<file path="src/rtl/unidad_control_id_pkg.sv">
// Shared definitions for the control word: field positions, opcodes,
// decoded control-word constants and the decode-stage FSM encoding.
package unidad_control_id_pkg;

  localparam int unsigned CTRL_W = 10;

  // Bit positions of the control fields inside the 10-bit word
  localparam int unsigned BIT_SALTOINCOND = 9;
  localparam int unsigned BIT_REGDEST     = 8;
  localparam int unsigned BIT_FUENTEALU   = 7;
  localparam int unsigned BIT_MEMAREG     = 6;
  localparam int unsigned BIT_ESCRREG     = 5;
  localparam int unsigned BIT_LEERMEM     = 4;
  localparam int unsigned BIT_ESCRMEM     = 3;
  localparam int unsigned BIT_SALTOCOND   = 2;
  localparam int unsigned BIT_ALUOP_MSB   = 1;
  localparam int unsigned BIT_ALUOP_LSB   = 0;

  // Opcodes recognised by the decoder
  localparam logic [5:0] OP_R    = 6'b000000;
  localparam logic [5:0] OP_LW   = 6'b100011;
  localparam logic [5:0] OP_SW   = 6'b101011;
  localparam logic [5:0] OP_BEQ  = 6'b000100;
  localparam logic [5:0] OP_J    = 6'b000010;
  localparam logic [5:0] OP_ADDI = 6'b001000;

  // Decoded control words
  localparam logic [CTRL_W-1:0] CW_R    = 10'h122;
  localparam logic [CTRL_W-1:0] CW_LW   = 10'h0F0;
  localparam logic [CTRL_W-1:0] CW_SW   = 10'h088;
  localparam logic [CTRL_W-1:0] CW_BEQ  = 10'h005;
  localparam logic [CTRL_W-1:0] CW_J    = 10'h200;
  localparam logic [CTRL_W-1:0] CW_ADDI = 10'h0A0;
  localparam logic [CTRL_W-1:0] CW_NOP  = 10'h000;

  // Decode-stage FSM states
  typedef enum logic {
    ST_RUN   = 1'b0,
    ST_FLUSH = 1'b1
  } estado_e;

endpackage

</file>
<file path="src/rtl/unidad_control_id_decodificador_ctrl.sv">
// Purely combinational opcode decoder: opcode -> control word plus an
// "unknown opcode" flag. Unknown opcodes produce the all-zero word.
module decodificador_ctrl
  import unidad_control_id_pkg::*;
(
  input  logic [5:0]        opcode_i,
  output logic [CTRL_W-1:0] control_o,
  output logic              invalido_o
);

  // Table lookup of the control word for the current opcode
  always_comb begin
    control_o  = CW_NOP;
    invalido_o = 1'b0;
    case (opcode_i)
      OP_R:    control_o = CW_R;
      OP_LW:   control_o = CW_LW;
      OP_SW:   control_o = CW_SW;
      OP_BEQ:  control_o = CW_BEQ;
      OP_J:    control_o = CW_J;
      OP_ADDI: control_o = CW_ADDI;
      default: begin
        control_o  = CW_NOP;
        invalido_o = 1'b1;
      end
    endcase
  end

endmodule

</file>
<file path="src/rtl/unidad_control_id.sv">
// Decode stage control unit: registers the decoded control word into
// ID/EX, inserts bubbles on load-use hazards and after branch/jump
// flushes, freezes PC and IF/ID on a stall and counts inserted bubbles.
module unidad_control_id
  import unidad_control_id_pkg::*;
#(
  parameter int unsigned FLUSH_CYCLES = 2,
  parameter int unsigned CNT_W        = 16
) (
  input  logic              clk,
  input  logic              rst_n,
  input  logic [5:0]        Opcode,
  input  logic [4:0]        Rs,
  input  logic [4:0]        Rt,
  input  logic              ex_LeerMem,
  input  logic [4:0]        ex_Rt,
  input  logic              flush_req,
  output logic [CTRL_W-1:0] Control,
  output logic              PCWrite,
  output logic              IFIDWrite,
  output logic              invalido,
  output logic [CNT_W-1:0]  cnt_burbujas
);

  // Counter reload value: the request edge itself is the first bubble
  localparam logic [2:0]       FLUSH_RELOAD = 3'(FLUSH_CYCLES - 1);
  localparam logic [CNT_W-1:0] CNT_MAX      = '1;
  localparam logic [CNT_W-1:0] CNT_ONE      = {{(CNT_W-1){1'b0}}, 1'b1};

  estado_e           state_q, state_d;
  logic [2:0]        flush_cnt_q, flush_cnt_d;
  logic [CTRL_W-1:0] control_q, control_d;
  logic              invalido_q, invalido_d;
  logic [CNT_W-1:0]  cnt_q, cnt_d;

  logic [CTRL_W-1:0] dec_control_s;
  logic              dec_invalido_s;
  logic              haz_s;
  logic              stall_s;
  logic              bubble_s;

  decodificador_ctrl u_dec (
    .opcode_i   (Opcode),
    .control_o  (dec_control_s),
    .invalido_o (dec_invalido_s)
  );

  // Load-use hazard: EX loads into a non-zero register read by ID
  assign haz_s = ex_LeerMem & (ex_Rt != 5'd0) & ((ex_Rt == Rs) | (ex_Rt == Rt));

  // Next-state, next control word and stall decision
  always_comb begin
    state_d     = state_q;
    flush_cnt_d = flush_cnt_q;
    control_d   = dec_control_s;
    invalido_d  = dec_invalido_s;
    bubble_s    = 1'b0;
    stall_s     = 1'b0;
    case (state_q)
      ST_RUN: begin
        if (flush_req) begin
          control_d  = CW_NOP;
          invalido_d = 1'b0;
          bubble_s   = 1'b1;
          if (FLUSH_RELOAD != 3'd0) begin
            state_d     = ST_FLUSH;
            flush_cnt_d = FLUSH_RELOAD;
          end else begin
            state_d     = ST_RUN;
            flush_cnt_d = 3'd0;
          end
        end else if (haz_s) begin
          control_d  = CW_NOP;
          invalido_d = 1'b0;
          bubble_s   = 1'b1;
          stall_s    = 1'b1;
        end else begin
          control_d  = dec_control_s;
          invalido_d = dec_invalido_s;
        end
      end
      ST_FLUSH: begin
        // IF/ID holds discarded instructions: no stall, hazard ignored
        control_d  = CW_NOP;
        invalido_d = 1'b0;
        bubble_s   = 1'b1;
        if (flush_req) begin
          flush_cnt_d = FLUSH_RELOAD;
        end else if (flush_cnt_q <= 3'd1) begin
          flush_cnt_d = 3'd0;
          state_d     = ST_RUN;
        end else begin
          flush_cnt_d = flush_cnt_q - 3'd1;
        end
      end
      default: begin
        state_d     = ST_RUN;
        flush_cnt_d = 3'd0;
        control_d   = CW_NOP;
        invalido_d  = 1'b0;
      end
    endcase
  end

  // Saturating bubble counter next value
  always_comb begin
    if (bubble_s && (cnt_q != CNT_MAX)) begin
      cnt_d = cnt_q + CNT_ONE;
    end else begin
      cnt_d = cnt_q;
    end
  end

  // State, control word and counter registers
  always_ff @(posedge clk or negedge rst_n) begin
    if (!rst_n) begin
      state_q     <= ST_RUN;
      flush_cnt_q <= 3'd0;
      control_q   <= CW_NOP;
      invalido_q  <= 1'b0;
      cnt_q       <= '0;
    end else begin
      state_q     <= state_d;
      flush_cnt_q <= flush_cnt_d;
      control_q   <= control_d;
      invalido_q  <= invalido_d;
      cnt_q       <= cnt_d;
    end
  end

  // Freeze is never asserted while reset is held
  assign PCWrite      = ~(stall_s & rst_n);
  assign IFIDWrite    = ~(stall_s & rst_n);
  assign Control      = control_q;
  assign invalido     = invalido_q;
  assign cnt_burbujas = cnt_q;

endmodule

</file>
<file path="config.mk">
export PLATFORM = asap7
export DESIGN_NAME = unidad_control_id
export DESIGN_NICKNAME = d
export VERILOG_FILES = /design/src/rtl/unidad_control_id_pkg.sv /design/src/rtl/unidad_control_id_decodificador_ctrl.sv /design/src/rtl/unidad_control_id.sv
export SDC_FILE = /design/constraint.sdc
export NUM_CORES = 1
export LEC_CHECK = 0
export BUFFER_PORTS_ARGS = -buffer_cell BUFx2_ASAP7_75t_R
export CORE_MARGIN = 0.75
export CORE_UTILIZATION = 53
export CORNER = BC
export CTS_CLUSTER_SIZE = 40
export DETAILED_ROUTE_END_ITERATION = 10
export PLACE_DENSITY = 0.81
export SLEW_MARGIN = 10
export SYNTH_ARGS = -nofsm -noshare
export SYNTH_HDL_FRONTEND = slang
export SYNTH_SLANG_ARGS = --single-unit
</file>
<file path="constraint.sdc">
# times in ps, capacitances in fF
create_clock -name clk -period 277 [get_ports clk]
set_input_delay 41.55 -clock clk [delete_from_list [all_inputs] [get_ports clk]]
set_output_delay 41.55 -clock clk [all_outputs]
set_load 3 [all_outputs]
</file>
==> results of run 1 <==
==> report_power, final <==
part	total [mW]	internal (mW)	switching, mW	leakage (nW)
clock network	0.0646	0.0172	0.0474	0.179
registers	0.192	0.153	0.0387	3.16
logic	0.163	0.0874	0.0755	13.2
==> cell usage in the layout, fill, tap and decap left out <==
master	instances
OA21x2	3
OR3x2	1
OR3x1	3
OAI21x1	4
BUFx3	1
NAND2x1	3
AND5x1	4
INVx1	38
BUFx2	56
OA22x2	1
OR5x1	2
XNOR2x2	10
INVx3	1
OR2x4	1
OR2x2	2
AO21x1	5
NOR3x1	3
AND2x2	2
MAJx2	1
AND3x1	7
TIEHIx1	28
AOI21x1	4
OR4x1	4
AND4x1	3
OA211x2	13
DFFASRHQNx1	28
NOR2x1	6
XNOR2x1	11
OR3x4	2
==> synthesized netlist by cell type (all sizes together) (3+ instances only) <==
cell	instances	area [um^2]
OA211	13	1.52
OR3	6	0.627
XNOR2	21	3.53
AND4	3	0.306
INV	38	1.66
AND3	7	0.612
NOR2	6	0.525
NAND2	3	0.262
NOR3	3	0.481
AND5	4	0.467
OA21	3	0.306
AOI21	4	0.467
BUF	9	0.831
OR4	4	0.408
OAI21	4	0.467
AO21	5	0.437
OR2	3	0.292
DFFASRHQN	28	10.6
==> state kept, by name, summed over array words and instances (netlist names) <==
| register | cells |
|---|---|
| Control | 7 |
| cnt_burbujas | 16 |
| flush_cnt_q | 3 |
| invalido | 1 |
| state_q | 1 |
==> cell type report <==
type | count | area, um^2 | share of cell area (%)
Inverter | 38 | 1.66 | 5.44
Clock buffer | 3 | 0.219 | 0.716
Sequential cell | 28 | 10.6 | 34.8
Tap cell | 48 | 1.40 | 4.58
Clock inverter | 1 | 0.0729 | 0.239
Multi-Input combinational cell | 95 | 11.4 | 37.3
Timing Repair Buffer | 54 | 3.95 | 12.9
Tie cell | 28 | 1.22 | 4.01
==> cell families after synthesis <==
family	count (synthesis)
other	1
AOI/OAI and AO/OA	30
and+or+nand+nor	43
DFF	28
adders and majority gates	1
buffers and inverters	47
xor gates and xnor gates	21
==> critical path: stages, from the launching register on <==
cell         delay (ps)
DFFASRHQNx1          61
OR5x1                53
OR4x1                47
AND2x2               22
OA211x2              29
AOI21x1              10
==> per-layer routing <==
| layer | part of all wire [%] | track usage (%) | vias to the layer above |
|---|---|---|---|
| M4 | 11 | 2.93 | 21 |
| M6 | 0 | 0 | 0 |
| M3 | 49 | 15.6 | 114 |
| M1 | - | - | 664 |
| M5 | 4.3 | 3.02 | 0 |
| M2 | 35 | 15.3 | 913 |
| M7 | 0 | 0 | - |
==> stage by stage <==
stage / total power, mW / instances
3_3_place_gp: 0.357 / 291
3_5_place_dp: 0.360 / 291
2_1_floorplan: 0.310 / 198
5_1_grt: 0.434 / 295
6_report: 0.419 / 295
4_1_cts: 0.421 / 295
==> path summary, 6_finish.rpt <==
check | slack [ps] | startpoint | to | depth (start not counted)
min in group asynchronous | 17 | rst_n | cnt_burbujas[15] | 2
setup / recovery | 43 | cnt_burbujas[0] | cnt_burbujas[12] | 5
setup reg to reg | 43 | cnt_burbujas[0] | cnt_burbujas[12] | 5
max in group asynchronous | 239 | rst_n | cnt_burbujas[7] | 2
hold / removal | 8 | flush_req | flush_cnt_q[1] | 2
hold reg to reg | 42 | cnt_burbujas[10] | cnt_burbujas[10] | 1
==> impl_metrics.py, run 1 <==
metrics = {
    "timing": {
        "worstMarginPinSlew_ps": 93.6,
        "fmaxAchievable_mhz": 4280,
        "timing.slew.headroom_pct": 70.7,
        "post-route-min-period_ps": 234,
        "setup_viol": 0,
        "fin_hold_ws_ps": 7.63,
        "rsz0062_at_grt": "no",
        "finalCritPeriodShare_pct": 84.3,
        "skew_ps": 3.59,
        "setup_ws_ps": 43.5,
        "finalHoldViolCount": 0,
        "drv_slew": 0,
        "tns_ps": 0,
    },
    "floorplanning": {
        "die_area_um2": 69.0,
        "fp-row-count": 24,
        "start_util_pct": 56.1,
        "core_area_um2": 43.7,
        "io_pins": 54,
        "die_x_um": 8.30,
        "fp.dieH_um": 8.30,
    },
    "final_layout": {
        "fin_util_pct": 69.8,
        "nFillCells": 243,
        "areaGrowthSynthToFinish_pct": 24.4,
        "fin_area_um2": 30.5,
        "diodes": 0,
        "nets": 273,
        "drive_gt1_share_pct": 38.1,
    },
    "clocking": {
        "cts_buffers": 3,
        "htreeDepth": 1,
        "cts_tree": "done",
        "clkLatencyLatePin_ps": 39,
        "cts_resized": 0,
        "clockBufferDepth": 2,
        "cts_setup_buffers": 0,
        "cts_hold_buffers": 0,
        "cts_root_buf": "BUFx2",
        "clkSlewWorstSetupHoldPaths_ps": 36,
        "clock_sinks": 28,
    },
    "critical_path": {
        "end_kind": "flop",
        "worst_ep_arrival_time_ps": 262,
        "worst-path-max-fanout": 11,
        "start_kind": "flop",
        "worstSetupPathType": "reg -> reg",
        "cp.required_ps": 305,
    },
    "grt": {
        "overflow": 0,
        "grt_pass1_wl_um": 673,
        "grt_max_degree": 29,
        "grt_usage_pct": 7.54,
        "grt_pass1_vias": 1680,
    },
    "logic_synthesis": {
        "synth_comb_area_leader": "simple AND/OR/NAND/NOR gates",
        "synth_xor_area_share_pct": 14.4,
        "netlist_area_um2": 24.5,
        "dominantRegCellSynth": "DFFASRHQNx1",
        "yosys.area_share.simple_pct": 17.9,
        "synth_cell_types": 29,
        "syn_inst": 171,
        "syn_avg_cell_area_um2": 0.143,
        "synth_seq_cells": 28,
        "synthArstFlopShare_pct": 100,
        "seq_area_frac_synth_pct": 43.3,
        "synth-warning-count": 1,
        "synth_compound_area_share_pct": 13.6,
        "synthAdderAreaFrac_pct": 0.535,
    },
    "routing": {
        "final_antenna_net_count": 0,
        "wl_m2_um": 141,
        "initialDrtViolationCount": 33,
        "m4WireLength_um": 45,
        "drc_errors": 0,
        "drt-vias-per-instance": 5.80,
        "wl_um": 399,
        "post_drt_wl_per_cell_um": 1.35,
        "first_pass_iters": 3,
        "wl_m3_um": 194,
        "vias": 1712,
    },
    "placement": {
        "post-dp-hpwl_um": 324,
        "portBuffers": 53,
        "gp_congestion": 0.514,
        "pre_cts_slack_ps": 47.7,
        "placed_area_um2": 30.2,
    },
    "run_status": {
        "status": "finished, final reports clean",
    },
    "pwr": {
        "p_leak_nw": 16.5,
        "ir_drop_mv": 3.56,
        "p_per_area_nw_per_um2": 13700,
    },
    "min_path": {
        "worst_hold_path_type": "in -> reg",
    },
    "run": {
        "maxCapViolCount": 0,
    },
}
No activity file was read; power rests on OpenSTA's default activity.
==> inputs of run 2 (changes only) <==
- ABC_AREA: not set -> 1
- CORE_UTILIZATION: 53 -> 55
- PLACE_DENSITY: 0.81 -> 0.82
- clock period: 277 -> 230 ps (I/O delays scaled with it)
==> run 2 against run 1 <==
Effect of this change: sequential power is 7% lower; register-to-register slack lost 29 ps; worst setup slack got worse by 29 ps; design area up 25%; critical path type unchanged.
==> impl_metrics.py, run 2 <==
metrics = {
    "grt": {
        "grt_pass1_wl_um": 843,
        "grt_pass1_vias": 2009,
        "grt_max_degree": 29,
        "overflow": 0,
        "grt_usage_pct": 8.23,
    },
    "logic_synthesis": {
        "synth_cell_types": 24,
        "syn_inst": 227,
        "syn_avg_cell_area_um2": 0.137,
        "dominantRegCellSynth": "DFFASRHQNx1",
        "synth_largest_area_cell": "DFFASRHQNx1",
        "yosysMostFrequentCell": "INVx1",
        "synth_compound_area_share_pct": 10.2,
        "synthArstFlopShare_pct": 100,
        "yosys.area_share.simple_pct": 33.9,
        "netlist_area_um2": 31.2,
        "synthAdderAreaFrac_pct": 0,
        "seq_area_frac_synth_pct": 34.1,
        "synth_comb_area_leader": "simple AND/OR/NAND/NOR gates",
        "synth_xor_area_share_pct": 13.9,
        "synthTopCellsByCount": "37 x INVx1, 28 x DFFASRHQNx1, 27 x NOR2x1, 20 x XOR2x2, 19 x NAND2x2",
        "yosys-top-cells-area": "DFFASRHQNx1 34%, XOR2x2 10%, NAND2x2 8.9%",
        "synth-warning-count": 1,
        "synth_top_area_share_pct": 34.1,
        "synth_seq_cells": 28,
    },
    "timing": {
        "fmaxAchievable_mhz": 4640,
        "finalCritPeriodShare_pct": 93.8,
        "rsz0062_at_grt": "no",
        "finalHoldViolCount": 0,
        "tns_ps": 0,
        "timing.slew.headroom_pct": 77.0,
        "fin_hold_ws_ps": 5.19,
        "skew_ps": 3.66,
        "worstMarginPinSlew_ps": 73.6,
        "drv_slew": 0,
        "post-route-min-period_ps": 216,
        "setup_viol": 0,
    },
    "clocking": {
        "htreeDepth": 1,
        "cts_tree": "done",
        "clock_sinks": 28,
        "cts_resized": 0,
        "clockBufferDepth": 2,
        "cts_buffers": 3,
        "clkLatencyLatePin_ps": 39,
        "clkSlewWorstSetupHoldPaths_ps": 36,
        "cts_root_buf": "BUFx2",
    },
    "floorplanning": {
        "die_area_um2": 81.5,
        "fp.dieH_um": 9.03,
        "start_util_pct": 57.0,
        "core_area_um2": 54.7,
        "die_x_um": 9.03,
        "io_pins": 54,
        "fp-row-count": 27,
    },
    "min_path": {
        "hold_end": "Control[9]",
        "worst_hold_path_type": "in -> reg",
        "worstHoldStart": "Opcode[1]",
        "holdPathStages": 2,
    },
    "critical_path": {
        "start_kind": "flop",
        "crit_chain": "NOR2x2 > NAND2x2 > NOR2x2 > NAND3x2 > NOR2x2 > AOI21x1 > BUFx6f > NAND2x2 > NAND2x2",
        "worst-path-buf-inv": 1,
        "worst_r2r_endpoint": "cnt_burbujas[6]",
        "path_delay_family": "simple AND/OR/NAND/NOR gates",
        "r2r_cells": 9,
        "crit_path_top_delay_cell": "DFFASRHQNx1",
        "cp.required_ps": 256,
        "max_stage_delay_ps": 57,
        "r2r-start": "cnt_burbujas[1]",
        "worstSetupPathType": "reg -> reg",
        "end_kind": "flop",
        "worst-path-max-fanout": 13,
        "ff2ff_setup_slack_ps": 14,
        "worst_ep_arrival_time_ps": 242,
    },
    "final_layout": {
        "largest_register_ffs": 16,
        "nFillCells": 324,
        "drive_gt1_share_pct": 39.7,
        "areaGrowthSynthToFinish_pct": 22.6,
        "final_common_cell": "BUFx2",
        "diodes": 0,
        "mostFrequentLayoutCells": "57 x BUFx2, 37 x INVx1, 28 x DFFASRHQNx1, 28 x TIEHIx1, 27 x NOR2x1",
        "nets": 338,
    },
    "run_status": {
        "status": "finished, final reports clean",
    },
    "pwr": {
        "p_per_area_nw_per_um2": 14100,
        "ir_drop_mv": 4.94,
        "p_leak_nw": 21.2,
    },
    "routing": {
        "initialDrtViolationCount": 58,
        "drc_errors": 0,
        "m4WireLength_um": 43,
        "post_drt_wl_per_cell_um": 1.37,
        "wl_um": 503,
        "wl_m3_um": 252,
        "final_antenna_net_count": 0,
        "wl_m2_um": 187,
        "first_pass_iters": 2,
        "drt-vias-per-instance": 5.55,
        "vias": 2031,
    },
    "placement": {
        "post-dp-hpwl_um": 420,
        "gp_congestion": 0.558,
        "portBuffers": 53,
    },
    "run": {
        "maxCapViolCount": 0,
    },
}
## run 2: changes by cell type after synthesis, moves of 5 or more
cell | previous run | this run
OAI21x1 | 4 | 14
NAND2x1 | 3 | 16
OA211x2 | 13 | 0
NAND2x2 | 0 | 19
XOR2x2 | 0 | 20
NAND3x1 | 0 | 5
NOR2x1 | 6 | 27
XNOR2x1 | 11 | 0
## run 2: final cells by class
type | count | area [um^2] | share of cell area [%]
clock buffers | 3 | 0.219 | 0.572
clock inverters | 1 | 0.0729 | 0.191
inverters | 38 | 1.68 | 4.39
multi-input cells | 152 | 18.1 | 47.3
flip-flops and latches | 28 | 10.6 | 27.8
well taps | 54 | 1.57 | 4.12
tie cells | 28 | 1.22 | 3.20
repair buffers | 62 | 4.75 | 12.4
## run 2: repair_timing
item,in CTS,in global routing
hold buffers,0,1
setup buffers,0,2
endpoints found under the setup margin,0,5
hold endpoints to repair,0,1
## run 2: power breakdown
part,switching (mW),internal [mW]
logic,0.152,0.131
clock network,0.0578,0.0207
registers,0.0212,0.158
total,0.231,0.310
## run 2: worst max-delay path by stage
stage | from | to | slack (ps) | depth (start not counted)
floorplan | cnt_burbujas[0] | cnt_burbujas[8] | 14 | 9
global placement | cnt_burbujas[1] | cnt_burbujas[3] | 19 | 9
detailed placement | cnt_burbujas[1] | cnt_burbujas[3] | 14 | 9
CTS | cnt_burbujas[1] | cnt_burbujas[8] | 8 | 9
global route | cnt_burbujas[1] | cnt_burbujas[7] | 7 | 9
finish | cnt_burbujas[1] | cnt_burbujas[6] | 14 | 9
## run 2: worst reg2reg max path, stage delays in order, from the launching register on
cell and delay [ps]:
DFFASRHQNx1 57, NOR2x2 18, NAND2x2 15, NOR2x2 14, NAND3x2 17, NOR2x2 19
AOI21x1 15, BUFx6f 24, NAND2x2 16, NAND2x2 8
## run 2: cell families after synthesis
logic type	count (synthesis)
XOR/XNOR	27
flip-flops	28
other	1
AND/OR/NAND/NOR	96
buffers and inverters	46
AO/OA/AOI/OAI	29
## run 2: per-stage QoR
stage / setup slack (ps) / instance area, um^2 / power [mW] / util [%] / std cells
3_5_place_dp: 13.7 / 37.7 / 0.459 / 68.9 / 359
2_1_floorplan: 13.9 / 32.4 / 0.392 / - / 254
3_3_place_gp: 19.4 / 37.7 / 0.456 / 68.9 / 359
6_report: 14.3 / 38.2 / 0.541 / 69.9 / 366
5_1_grt: 7.21 / 38.2 / 0.560 / 69.9 / 366
4_1_cts: 8.29 / 38.0 / 0.535 / 69.4 / 363
## run 2: per-layer routing
layer | track usage, % | part of all wire, % | vias up
M7 | 0 | 0 | -
M6 | 0 | 0 | 0
M5 | 2.95 | 4.0 | 0
M4 | 2.19 | 8.5 | 25
M3 | 17.2 | 50 | 106
M2 | 17.6 | 37 | 1070
M1 | - | - | 830
==> inputs of run 3 (changes only) <==
- BUFFER_PORTS_ARGS: -buffer_cell BUFx2_ASAP7_75t_R -> not set
- CORE_MARGIN: 0.75 -> 1
- CORE_UTILIZATION: 55 -> 57
- DONT_BUFFER_PORTS: not set -> 1
- PLACE_DENSITY: 0.82 -> 0.75
- SLEW_MARGIN: 10 -> 20
==> run 3 against run 2 <==
Effect of this change: critical path depth unchanged; maximum frequency is 0.88% lower; critical endpoint is now cnt_burbujas[4]; critical path type unchanged; highest routed layer unchanged; worst setup slack worse by 1.9 ps; wire length fell by 2.8%; clock-buffer cell count increased by 1; largest cell class unchanged; via count shrank 7.9%; non-clock buffer count is 45 lower.
==> impl_metrics.py, run 3 (synthesis gave the netlist of run 2 again) <==
metrics = {
    "run_status": {
        "status": "finished, final reports clean",
    },
    "clocking": {
        "cts_resized": 0,
        "clockBufferDepth": 2,
        "clkSlewWorstSetupHoldPaths_ps": 37,
        "cts_buffers": 3,
        "clkLatencyLatePin_ps": 39,
        "htreeDepth": 1,
        "clock_sinks": 28,
        "cts_root_buf": "BUFx2",
        "cts_tree": "done",
    },
    "routing": {
        "initialDrtViolationCount": 32,
        "wl_um": 489,
        "drt-vias-per-instance": 5.83,
        "final_antenna_net_count": 0,
        "vias": 1871,
        "post_drt_wl_per_cell_um": 1.52,
        "drc_errors": 0,
        "first_pass_iters": 2,
    },
    "placement": {
        "portBuffers": 0,
        "post-dp-hpwl_um": 398,
        "gp_congestion": 0.540,
        "placed_area_um2": 34.0,
    },
    "critical_path": {
        "crit_chain": "INVx2 > NAND2x1 > NOR2x2 > NAND3x2 > NOR2x2 > AOI21x1 > BUFx6f > NAND2x2 > NAND2x2",
        "cp.required_ps": 259,
        "crit_path_top_delay_cell": "DFFASRHQNx1",
        "path_delay_family": "simple AND/OR/NAND/NOR gates",
        "max_stage_delay_ps": 53,
        "worstSetupPathType": "reg -> reg",
        "end_kind": "flop",
        "worst-path-buf-inv": 2,
        "worst-path-max-fanout": 13,
        "start_kind": "flop",
        "worst_ep_arrival_time_ps": 247,
    },
    "floorplanning": {
        "fp-row-count": 27,
        "core_area_um2": 53.5,
        "fp.dieH_um": 9.40,
        "io_pins": 54,
        "die_x_um": 9.40,
        "die_area_um2": 88.3,
        "start_util_pct": 58.2,
    },
    "timing": {
        "drv_slew": 0,
        "post-route-min-period_ps": 218,
        "finalCritPeriodShare_pct": 94.6,
        "worstMarginPinSlew_ps": 92.3,
        "fmaxAchievable_mhz": 4590,
        "tns_ps": 0,
        "setup_viol": 0,
        "rsz0062_at_grt": "no",
        "finalHoldViolCount": 0,
        "skew_ps": 5.55,
        "timing.slew.headroom_pct": 71.1,
    },
    "final_layout": {
        "nFillCells": 295,
        "mostFrequentLayoutCells": "37 x INVx1, 28 x DFFASRHQNx1, 28 x TIEHIx1",
        "final_common_cell": "INVx1",
        "largest_register_ffs": 16,
        "nets": 293,
        "fin_area_um2": 35.1,
        "drive_gt1_share_pct": 29.6,
        "diodes": 0,
        "areaGrowthSynthToFinish_pct": 12.4,
    },
    "pwr": {
        "p_per_area_nw_per_um2": 14800,
        "power.switching_uw": 213,
        "p_leak_nw": 19.0,
        "pwr-share-clk_pct": 18.0,
        "power.internal_uw": 306,
        "swShare_pct": 41.1,
        "combPwrFrac_pct": 47.8,
        "ir_drop_mv": 5.09,
        "finalPower_uw": 519,
        "sequentialPowerShare_pct": 34.2,
    },
    "grt": {
        "grt_pass1_wl_um": 803,
        "grt_usage_pct": 7.18,
        "grt_max_degree": 29,
        "grt_pass1_vias": 1826,
        "overflow": 0,
    },
    "min_path": {
        "worst_hold_path_type": "in -> async",
    },
    "run": {
        "maxCapViolCount": 0,
    },
}
## run 3: what timing repair did
| action | in CTS | in global routing |
|---|---|---|
| setup endpoints to repair | 0 | 9 |
| setup buffers | 0 | 3 |
| hold buffers | 3 | 2 |
| hold endpoints to repair | 33 | 2 |
## run 3: through the flow
step | setup WS [ps] | util [%] | instances | hold slack [ps]
2_1_floorplan | 13.9 | - | 254 | 17.6
3_3_place_gp | 17.1 | 63.6 | 309 | 18.3
3_5_place_dp | 13.1 | 63.6 | 309 | 18.1
4_1_cts | 9.93 | 64.7 | 316 | 1.25
5_1_grt | 2.03 | 65.5 | 321 | 1.69
6_report | 12.3 | 65.5 | 321 | 2.85
## run 3: routing by layer
metal,vias to the layer above,share of wire [%],track usage [%],routed length (um)
M7,-,0,0,0
M6,0,0,0,0
M5,0,6.5,2.78,32
M4,41,10,3.03,51
M3,93,48,14.7,236
M2,997,34,14.6,168
M1,740,-,-,-
## run 3: path summary, 6_finish.rpt
check	endpoint	slack [ps]	cells past startpoint	startpoint
setup / recovery	cnt_burbujas[4]	12	9	cnt_burbujas[6]
hold / removal	cnt_burbujas[10]	3	1	rst_n
setup reg to reg	cnt_burbujas[4]	12	9	cnt_burbujas[6]
hold reg to reg	flush_cnt_q[2]	52	2	flush_cnt_q[2]
max in group asynchronous	cnt_burbujas[0]	200	1	rst_n
min in group clk	Control[5]	6	3	Opcode[2]
## run 3: area by class of cell
cell class,instances,area [um^2],share of cell area (%)
Tap cell,54,1.57,4.49
Sequential cell,28,10.6,30.3
Tie cell,28,1.22,3.49
Clock buffer,4,0.394,1.12
Inverter,38,1.68,4.78
Multi-Input combinational cell,152,18.1,51.6
Timing Repair Buffer,17,1.47,4.20
## run 3: power by group through the flow
stage | sequential, mW | clock [mW] | combinational (mW)
5_1_grt | 0.179 | 0.100 | 0.260
4_1_cts | 0.179 | 0.0934 | 0.242
3_3_place_gp | 0.182 | 0 | 0.236
3_5_place_dp | 0.183 | 0 | 0.237
6_report | 0.178 | 0.0933 | 0.248
2_1_floorplan | 0.186 | 0 | 0.205
